==> src/rtl/branch_predict_unit.sv <==
// Branch direction predictor: PC-indexed table of saturating counters, read in IF and
// trained in EX, with misprediction detection, recovery PC and saturating statistics.
module branch_predict_unit #(
  parameter int PC_W       = 32,
  parameter int IDX_W      = 6,
  parameter int CNT_W      = 2,
  parameter int TARGET_CHK = 1,
  parameter int STAT_W     = 16
) (
  input  logic              clk,
  input  logic              rst_n,
  input  logic [PC_W-1:0]   if_pc,
  output logic              pred_taken_if,
  input  logic              ex_en,
  input  logic [PC_W-1:0]   ex_pc,
  input  logic              ex_pred_taken,
  input  logic              ex_taken,
  input  logic [PC_W-1:0]   ex_pred_target,
  input  logic [PC_W-1:0]   ex_target,
  output logic              miss,
  output logic [PC_W-1:0]   recovery_pc,
  output logic [STAT_W-1:0] br_count,
  output logic [STAT_W-1:0] miss_count
);

  localparam int ENTRIES = 1 << IDX_W;
  localparam int INIT_I  = (1 << (CNT_W - 1)) - 1;
  localparam logic [CNT_W-1:0] CNT_INIT = INIT_I[CNT_W-1:0];

  function automatic logic [CNT_W-1:0] cnt_train(input logic [CNT_W-1:0] c, input logic up);
    if (up)
      cnt_train = (&c) ? c : c + CNT_W'(1);
    else
      cnt_train = (c == '0) ? c : c - CNT_W'(1);
  endfunction

  function automatic logic [STAT_W-1:0] stat_inc(input logic [STAT_W-1:0] v);
    stat_inc = (&v) ? v : v + STAT_W'(1);
  endfunction

  logic [CNT_W-1:0]  tbl_q [ENTRIES];
  logic [IDX_W-1:0]  if_idx;
  logic [IDX_W-1:0]  ex_idx;
  logic [CNT_W-1:0]  tbl_upd_d;
  logic [STAT_W-1:0] br_count_q, br_count_d;
  logic [STAT_W-1:0] miss_count_q, miss_count_d;
  logic              dir_miss;
  logic              tgt_miss;
  logic              unused_pc_bits;

  assign if_idx = if_pc[IDX_W+1:2];
  assign ex_idx = ex_pc[IDX_W+1:2];
  assign unused_pc_bits = ^{if_pc, ex_pc};

  // IF: zero-latency read of the registered table, no bypass from a same-cycle update
  assign pred_taken_if = tbl_q[if_idx][CNT_W-1];

  // EX: miss detection and recovery address
  assign dir_miss    = (ex_pred_taken != ex_taken);
  assign tgt_miss    = (TARGET_CHK != 0) && ex_taken && ex_pred_taken &&
                       (ex_pred_target != ex_target);
  assign miss        = ex_en && (dir_miss || tgt_miss);
  assign recovery_pc = ex_taken ? ex_target : ex_pc + PC_W'(4);

  always_comb begin
    tbl_upd_d    = cnt_train(tbl_q[ex_idx], ex_taken);
    br_count_d   = br_count_q;
    miss_count_d = miss_count_q;
    if (ex_en) begin
      br_count_d = stat_inc(br_count_q);
      if (miss)
        miss_count_d = stat_inc(miss_count_q);
    end
  end

  // Training and statistics; reset wins over a concurrent update
  always_ff @(posedge clk) begin
    if (!rst_n) begin
      for (int i = 0; i < ENTRIES; i++)
        tbl_q[i] <= CNT_INIT;
      br_count_q   <= '0;
      miss_count_q <= '0;
    end else begin
      if (ex_en)
        tbl_q[ex_idx] <= tbl_upd_d;
      br_count_q   <= br_count_d;
      miss_count_q <= miss_count_d;
    end
  end

  assign br_count   = br_count_q;
  assign miss_count = miss_count_q;

endmodule
==> config.mk <==
export PLATFORM = asap7
export DESIGN_NAME = branch_predict_unit
export DESIGN_NICKNAME = d
export VERILOG_FILES = /design/src/rtl/branch_predict_unit.sv
export SDC_FILE = /design/constraint.sdc
export NUM_CORES = 1
export LEC_CHECK = 0
export BUFFER_PORTS_ARGS = -buffer_cell BUFx2_ASAP7_75t_R
export CAP_MARGIN = 40
export CORE_MARGIN = 1.2
export CORE_UTILIZATION = 55
export CORNER = BC
export DETAILED_ROUTE_END_ITERATION = 10
export HOLD_SLACK_MARGIN = 6.0
export PLACE_DENSITY = 0.79
export SYNTH_ARGS = -nofsm -noshare
export SYNTH_HDL_FRONTEND = slang
export SYNTH_SLANG_ARGS = --single-unit
==> constraint.sdc <==
# times in ps, capacitances in fF
create_clock -name clk -period 320 [get_ports clk]
set_clock_uncertainty 10 [all_clocks]
set_input_delay 32 -clock clk [delete_from_list [all_inputs] [get_ports clk]]
set_output_delay 32 -clock clk [all_outputs]
set_load 2 [all_outputs]
# Word-level counts from Yosys, hierarchy flattened
# Memory sizes are Yosys's and may differ from the RTL's.
# Cells that the tools add are included.
# word_totals
regBits	32
mem_bits_rw	128
input_bits	133
wordCells	34
n_memories	1
# mem_list
name	depth	width	read_ports	rd_ports_with_merged_regs	wr	line_no	text
tbl_q	64	2	2	0	64	41	logic [CNT_W-1:0] tbl_q [ENTRIES];
# op_classes
addsub	5
eq_ne	2
n_mux	11
n_bitwise	2
n_reduce_logical	11
# ops
op	n
$add A16 B1 Y16 const B	2
$add A32 B3 Y32 const B	1
$mux W32	1
$ne A32 B32 Y1	1
$reduce_and A16 Y1	2
$mux W2	4
$mux W6	1
$mux W1	5
$reduce_and A2 Y1	2
$logic_and A1 B1 Y1	3
$reduce_and A3 Y1	1
$add A2 B1 Y2 const B	1
$logic_not A2 Y1	1
$not A1 Y1	2
$reduce_or A2 Y1	1
$sub A2 B1 Y2 const B	1
$logic_or A1 B1 Y1	1
$ne A1 B1 Y1	1

# Logic depth before layout (Yosys ltp)
# Gate-level depths: netlist (run 1).
# logic_depth
ltp_word	5
mapped_depth	11
ltp_nobuf	8

# Worst setup path before layout (run 1)
# Ideal clock, no wire load.
# synth_timing
kind	flip-flop to flip-flop
from	register br_count_q[1] (netlist: br_count[1])
to	register br_count_q[14] (netlist: br_count[14])
t_arrival_ps	252.8
slack_ps	42.1
stages_incl_launch_ff	9
path_buffers	0
synth_period_minus_slack_ps	277.9
path_cell_list	DFFHQNx1 > OR4x1 > OR4x1 > OR5x1 > OR3x1 > OR2x2 > OR3x1 > XNOR2x2 > AND2x2
# synth_between
elab_chain_cells	3
# synth_rtl
element	line_no	text
start, declared	45	logic [STAT_W-1:0] br_count_q, br_count_d;
start signal, assigned	86	br_count_q <= br_count_d;
parallel branches: the longest is 3 deep, another holds $add A16 B1 Y16	n/a	
# Parallel ways; which one is timed is not known.
# A chain may end at the register's enable or synchronous reset.

==> metrics, run 1 <==
Final setup violation count=0; DP Cell Count=1659; slowest stage cell, crit path=AND5x2; combinational power share=17.7%; dpl cell area=168.3 um2; fin cells=1695; part of the cycle the worst path needs=97.49%; Tightest Hold Check Type=in2reg; Max clock buf depth=2; final net count=1693; Critical R2R Capture=br_count[14]; gr usage total=12.36%; Startpoint Class=primary input; RSZ-0062 raised after global routing=no; Die H=19.11 um; Post-CTS Setup Inserts=0; post-synthesis cell area=153.6 um2; Placement Rows=61; share of layout cells above drive strength 1=35.47%; Crit Reg-Reg Startpoint=br_count[4]; dominant cell type by area after synthesis=DFFHQNx1; max frequency=3.205 GHz; WHS Endpoint=tbl_q[44][0]; Syn Inst Count=1401; final hold violations=0; 1st-iter DRT viols=374; Req. time, crit path=278 ps; Remaining Overflow, GRT=0; pwr/cell area=10860 nW/um2; CTS sink cnt=160; Fillers=1509; H-tree Lvls=4; Clock power frac=42.2%; Buf/Inv on CP=2; Tightest Pin Transition=187.2 ps; Worst Setup Path Type=in2out; Multi-input gate area=88.33 um2; Critical Path Fanout Max=3; DIE AREA=365.2 um2; flop-to-flop setup slack=33 ps; Psw=0.0005371 W; Area Growth Syn to Fin=14.18%; Worst Path Arrival=270 ps; CP top delay family=simple AND/OR/NAND/NOR gates; pins over their slew limit=0; DRT Pass-1 Iters=4; max incr delay on CP=33 ps; Setup WS post-layout=8.032 ps; number of distinct library cells after synthesis=39; Mapped Nets=1534; Routed WL per cell=2.268 um; synthesis-stage register bit count=160; Hold Path Cell Cnt=5; DRC=0; # port buffers=172; LEAKAGE=122.5 nW; CTS buffer count=17; CTS tree=built; RePlAce Congestion=0.5891; switching share of power=28.21%; via count=12870; I/O pin count=199; pre-CTS setup slack=0.9212 ps; Max Cap Viol=0; antenna cells=0; min-delay src=rst_n; post-detail-place hpwl=2793 um; crit path cell chain=BUFx2 -> AND4x2 -> AND4x2 -> AND3x1 -> AND3x2 -> AND5x2 -> AND5x2 -> XOR2x1 -> AO21x2 -> BUFx2; first-pass GRT wire length=5829 um; cells on worst reg2reg path=8; Clk Latency, worst-skew pair=66 ps; drt total wl=3844 um; sequential share of the synthesized area=30.38%; Pint=0.001367 W; fin crit period=312.0 ps; status=completed; CTS clk-pin slew, worst paths=14 ps; Max-slew headroom=41.51%; FF+latch area=46.66 um2; number of vias per cell=7.592; Min Hold Slack=9.914 ps; CP endpoint kind=output port; Final Cell Area=175.4 um2; setup TNS=0 ps; antenna-violating nets left=0; Avg Cell Area, Syn=0.1096 um2; CTS Root Cell=BUFx4; area share of the largest cell type after synthesis=30.38%; Area contributors post-synth=DFFHQNx1 30%, AND3x1 10%, INVx1 7.9%; chip width=19.11 um; synthesis warning total=1; vias in the first global route=11670; VDD IR max=8.260 mV; Initial Util=56.07%; Flop pwr share=40.1%; pin count of the biggest net entering global routing=118; core area=273.9 um2
## worst max-delay path by stage
stage	startpoint	endpoint	slack (ps)	cells after the start
finish	ex_pc[2]	recovery_pc[31]	8	10
global route	ex_pc[2]	recovery_pc[31]	5	10
CTS	ex_pc[2]	recovery_pc[31]	11	10
detailed placement	ex_pc[4]	tbl_q[60][0]	0.9	11
global placement	ex_pc[4]	tbl_q[60][0]	2	11
floorplan	ex_pc[3]	recovery_pc[31]	18	9
## per-layer routing
metal  wire length [um]  global-route usage [%]  vias to the layer above
M7                    0                       0                        -
M6                    2                       0                        0
M5                  208                   3.766                        3
M4                  483                   3.267                      180
M3                 1791                   24.59                     1013
M2                 1357                   28.79                     6723
M1                    -                       -                     4949
## cell type report
| cell class | instances | share of cell area [%] |
|---|---|---|
| multi-input combinational | 877 | 50.37 |
| sequential | 160 | 26.60 |
| timing repair buffer | 224 | 10.12 |
| inverter | 280 | 6.992 |
| clock buffer | 21 | 2.685 |
| tap | 122 | 2.029 |
| clock inverter | 11 | 1.206 |
## metrics by stage
step	util [%]	power, W
finish	64.02	0.001904
global placement	61.42	0.001120
global route	64.02	0.001935
detailed placement	61.42	0.001121
floorplan	-	0.001029
CTS	64.02	0.001902
## power by group through the flow
stage	clock network (W)	registers [W]	logic, W
CTS	0.000804	0.000764	0.000334
global route	0.000825	0.000763	0.000346
global placement	0	0.000790	0.000330
detailed placement	0	0.000790	0.000331
finish	0.000804	0.000763	0.000336
floorplan	0	0.000789	0.000239
## timing repair
item / 4_1_cts / 5_1_grt
hold buffers: 4 / 0
hold endpoints to repair: 6 / 0
gates resized for setup: 0 / 0
## state kept, by name (all words and copies together), names as in the netlist
register	count
br_count	16
tbl_q	128
miss_count	16
## synthesized netlist by cell type, drive strengths merged
library cell,number
AO22,7
AND4,13
OR4,23
NOR3,1
AND2,53
OR3,65
OAI22,3
NAND2,131
AOI22,1
AND3,176
OA22,4
OA221,1
AO21,113
OR5,3
AO221,13
NAND3,1
OA211,74
OAI21,10
NOR2,12
OA21,81
OR2,16
INV,280
MAJ,2
XOR2,43
AO33,3
AO222,1
AOI21,3
DFFHQN,160
BUF,84
AND5,5
XNOR2,19
## worst reg2reg max path, delay by kind of cell, from the launching register on
family / cells / stage delay, ps
AND/OR/NAND/NOR: 7 / 198
flip-flops: 1 / 46
XOR/XNOR: 1 / 24
## logic make-up after synthesis
family | count (synthesis) | synth area share (%)
flops | 160 | 30.38
compound gates | 314 | 21.58
fa+ha+maj | 2 | 0.1709
buf+inv | 364 | 12.11
xor+xnor | 62 | 6.493
simple gates | 499 | 29.27
## layout by cell type (no fill, tap or decap), drive strengths merged, types with 7 or more instances in the layout
cell type,count
AO21,113
AO221,13
AND2,53
NAND2,131
OR3,65
NOR2,12
AND3,176
XOR2,43
AO22,7
OA21,81
OAI21,10
OR2,16
XNOR2,19
AND4,13
OA211,74
OR4,23
BUF,245
DFFHQN,160
INV,287
Power figures use the tool's default switching activity.
==> inputs of run 2 (changes only) <==
Settings changed: CORE_UTILIZATION 55 to 58, PLACE_DENSITY 0.79 to 0.83.
Clock period 320 ps to 295 ps, I/O delays scaled along.
==> metrics, run 2 (synthesis results as in run 1) <==
status=completed; DRC=0; Final setup violation count=0; Die H=18.67 um; post-detail-place hpwl=2839 um; I/O pin count=199; CTS tree=built; CTS Root Cell=BUFx4; Max clock buf depth=2; Routed WL per cell=2.240 um; Worst Setup EP=recovery_pc[30]; Clock power frac=42.2%; pre-CTS setup slack=-5.435 ps; Req. time, crit path=256 ps; gr usage total=12.86%; pwr/cell area=11760 nW/um2; pins over their slew limit=0; number of vias per cell=7.607; Pint=0.001530 W; CTS buffer count=17; CP endpoint kind=output port; drt total wl=3824 um; via count=12990; 1st-iter DRT viols=353; Psw=0.0005483 W; Max-slew headroom=20.80%; commonest non-fill, non-tap cell in the layout=INVx1; Tightest Hold Check Type=in2reg; antenna-violating nets left=0; crit path from=ex_pc[4]; Clk Latency, worst-skew pair=66 ps; antenna cells=0; Initial Util=59.51%; combinational power share=17.9%; fin crit period=291.1 ps; first-pass GRT wire length=5815 um; # port buffers=172; core area=258.1 um2; Area Growth Syn to Fin=15.11%; Critical R2R Capture=br_count[14]; Setup WS post-layout=3.917 ps; Util after Layout=68.51%; H-tree Lvls=4; overall power=0.002078 W; fin cells=1707; Critical Path Fanout Max=4; CTS clk-pin slew, worst paths=13 ps; DP Cell Count=1667; vias in the first global route=11680; Worst Path Arrival=252 ps; Placement Rows=59; VDD IR max=10.60 mV; setup TNS=0 ps; chip width=18.67 um; Top reg by flops=tbl_q; Worst Setup Path Type=in2out; Startpoint Class=primary input; cells on worst reg2reg path=8; LEAKAGE=124.8 nW; pin count of the biggest net entering global routing=131; DRT Pass-1 Iters=4; DIE AREA=348.6 um2; flop-to-flop setup slack=23 ps; RePlAce Congestion=0.5931; Max Cap Viol=0; final net count=1710; switching share of power=26.38%; Tightest Pin Transition=253.4 ps; Flop pwr share=39.9%; max reg flops=128; most frequent cells in the layout=279 x INVx1, 173 x AND3x1, 173 x BUFx2; share of layout cells above drive strength 1=36.25%; CTS sink cnt=160; part of the cycle the worst path needs=98.67%; Crit Reg-Reg Startpoint=br_count[5]; Remaining Overflow, GRT=0; max frequency=3.435 GHz; final hold violations=0
[run 2: metrics by stage]
step / hold WS, ps / instance area (um2)
3_3_place_gp: 35.03 / 169.6
2_1_floorplan: 30.21 / 153.7
6_report: 11.33 / 176.8
3_5_place_dp: 35.74 / 169.6
5_1_grt: 11.37 / 176.8
4_1_cts: 10.76 / 176.4
[run 2: how the worst min path moves through the flow]
stage                        startpoint            end  slack, ps  cells after the start
after floorplan                   ex_en    br_count[0]         30                      1
after global placement    miss_count[7]  miss_count[7]         35                      2
after detailed placement  miss_count[7]  miss_count[7]         36                      2
after CTS                         rst_n   tbl_q[44][1]         11                      5
after global routing              ex_en    br_count[0]         11                      4
final                             ex_en    br_count[0]         11                      4
[run 2: per-layer routing]
metal	GRT usage, %	wire length (um)	vias up
M1	-	-	4981
M2	29.52	1236	6786
M3	26.24	1838	1033
M4	3.331	538	183
M5	3.551	209	2
M6	0	1	0
M7	0	0	-
[run 2: timing repair]
item,CTS,global route
setup endpoints to repair,3,4
setup buffers,2,3
hold endpoints to repair,4,0
hold buffers,4,0
pin swaps,5,12
gates resized for setup,4,2
[run 2: critical path, cell delays in order]
cell and delay, ps:
BUFx2 14, AND4x2 29, AND4x1 28, AND3x4 24
AND4x1 26, AND4x1 27, AND4x1 26, XOR2x1 16
AO21x1 14, BUFx2 15
[run 2: layout make-up]
cell class | instances | area [um2]
Multi-Input combinational cell | 877 | 88.66
Fill cell | 1346 | 81.27
Sequential cell | 160 | 46.66
Timing Repair Buffer | 241 | 19.57
Inverter | 280 | 12.26
Clock buffer | 24 | 5.336
Tap cell | 118 | 3.441
Clock inverter | 7 | 0.8748
[run 2: power by group through the flow]
stage                     Combinational, W  Clock [W]  Sequential (W)
after floorplan                   0.000260          0        0.000856
after global placement            0.000365          0        0.000856
after detailed placement          0.000367          0        0.000856
after CTS                         0.000370   0.000875        0.000829
after global routing              0.000384   0.000900        0.000828
final                             0.000373   0.000877        0.000828
==> inputs of run 3 (changes only) <==
Settings changed: CORE_UTILIZATION 58 to 50, PLACE_DENSITY 0.83 to 0.73.
==> metrics, run 3 (synthesis results as in run 1) <==
flop-to-flop setup slack=22 ps; Area Growth Syn to Fin=15.90%; pins over their slew limit=78; 1st-iter DRT viols=336; VDD IR max=4.801 mV; max incr delay on CP=118 ps; I/O pin count=199; violated checks=max-slew violations, negative setup slack; CP endpoint kind=flop; status=complete, but fails checks; max frequency=3.273 GHz; Req. time, crit path=339 ps; Tightest Hold Check Type=in2reg; slowest stage cell, crit path=OA211x2; commonest non-fill, non-tap cell in the layout=INVx1; RePlAce Congestion=0.6059; chip width=19.93 um; DP Cell Count=1684; WHS Endpoint=br_count[0]; fin crit period=305.6 ps; Final setup violation count=1; final hold violations=0; Placement Rows=64; max reg flops=128; number of vias per cell=7.453; Tightest Pin Transition=486.2 ps; CTS clk-pin slew, worst paths=13 ps; gr usage total=11.37%; CTS tree=built; Die H=19.93 um; Routed WL per cell=2.221 um; Critical R2R Capture=br_count[14]; Initial Util=50.96%; share of layout cells above drive strength 1=36.35%; pwr/cell area=12240 nW/um2; CTS sink cnt=160; min-delay src=ex_en; post-detail-place hpwl=2813 um; part of the cycle the worst path needs=103.6%; core area=301.4 um2; LEAKAGE=126.0 nW; Crit Reg-Reg Startpoint=br_count[5]; Setup WS post-layout=-10.57 ps; RSZ-0062 raised after global routing=no; first-pass GRT wire length=5752 um; DIE AREA=397.0 um2; most frequent cells in the layout=279 x INVx1, 174 x AND3x1, 171 x BUFx2; antenna cells=0; CP top delay family=compound AO/OA/AOI/OAI gates; Worst Setup Path Type=in2reg; vias in the first global route=11430; Min Hold Slack=11.60 ps; Buf/Inv on CP=3; DRT Pass-1 Iters=6; Startpoint Class=primary input; Remaining Overflow, GRT=0; Critical Path Fanout Max=129; CTS Root Cell=BUFx4; drt total wl=3822 um; pin count of the biggest net entering global routing=130; crit path cell chain=BUFx2 -> BUFx3 -> BUFx6f -> OA211x2; Worst Path Arrival=350 ps; Max clock buf depth=2; Hold Path Cell Cnt=4; H-tree Lvls=4; Clk Latency, worst-skew pair=67 ps; antenna-violating nets left=0; DRC=0; cells on worst reg2reg path=8; Top reg by flops=tbl_q; Max Cap Viol=0; Max-slew headroom=-51.93%; final net count=1714; fin cells=1721; # port buffers=172; CTS buffer count=17; via count=12830
-- run 3: cell types whose count changed in the layout (fill, tap and decap cells not counted), moves of 2 or more --
cell    previous run  this run
BUFx4f             1         3
INVx3              3         0
BUFx12             2         5
INVx6              2         0
BUFx3             52        57
BUFx2            173       171
-- run 3: stage by stage --
stage	setup TNS (ps)	worst slack, ps	cell area, um2	total power (W)	util (%)
after floorplan	0	0.9574	153.7	0.001116	-
after global placement	-22.67	-4.031	170.6	0.001226	56.59
after detailed placement	-96.17	-4.698	170.6	0.001228	56.59
after CTS	0	0.5077	177.7	0.002178	58.97
after global routing	0	0.4055	178.0	0.002216	59.06
final	-10.57	-10.57	178.0	0.002178	59.06
-- run 3: timing repair --
action                                  4_1_cts  5_1_grt
endpoints found under the setup margin        1        5
setup buffers                                 0        3
pin swaps                                     2        6
hold buffers                                  3        0
endpoints found under the hold margin         9        0
gates resized for setup                       5        0
-- run 3: power breakdown --
| group | switching (W) | internal, W |
|---|---|---|
| sequential | 0.00000365 | 0.000825 |
| combinational | 0.000197 | 0.000179 |
| clock | 0.000329 | 0.000645 |
-- run 3: metal layers --
metal / vias to the layer above / routed length, um / global-route usage, %
M7: - / 0 / 0
M6: 0 / 0 / 0
M5: 0 / 209 / 3.164
M4: 175 / 379 / 2.509
M3: 878 / 1839 / 23.31
M2: 6784 / 1393 / 26.06
M1: 4990 / - / -
-- run 3: cell type report --
cell class	count	area [um2]
fill	1663	123.4
multi-input combinational	877	88.54
sequential	160	46.66
timing repair buffer	245	20.00
inverter	280	12.26
clock buffer	30	6.707
tap	128	3.732
clock inverter	1	0.1021
-- run 3: worst max path at each step --
stage | startpoint | end | slack [ps] | depth (start not counted)
after global placement | ex_pc[2] | recovery_pc[31] | -4 | 10
after global routing | ex_pc[5] | recovery_pc[30] | 0.4 | 10
after CTS | ex_pc[5] | recovery_pc[31] | 0.5 | 10
after floorplan | ex_pc[3] | recovery_pc[31] | 1 | 9
final | rst_n | miss_count[5] | -11 | 4
after detailed placement | ex_pc[4] | recovery_pc[31] | -5 | 10
-- run 3: worst reg2reg max path, stage by stage (launching register included) --
cell      delay (ps)
DFFHQNx1          43
OR4x1             28
OR4x1             32
OR5x1             38
OR3x1             26
OR2x2             23
OR3x1             28
XNOR2x2           23
AND2x2            14
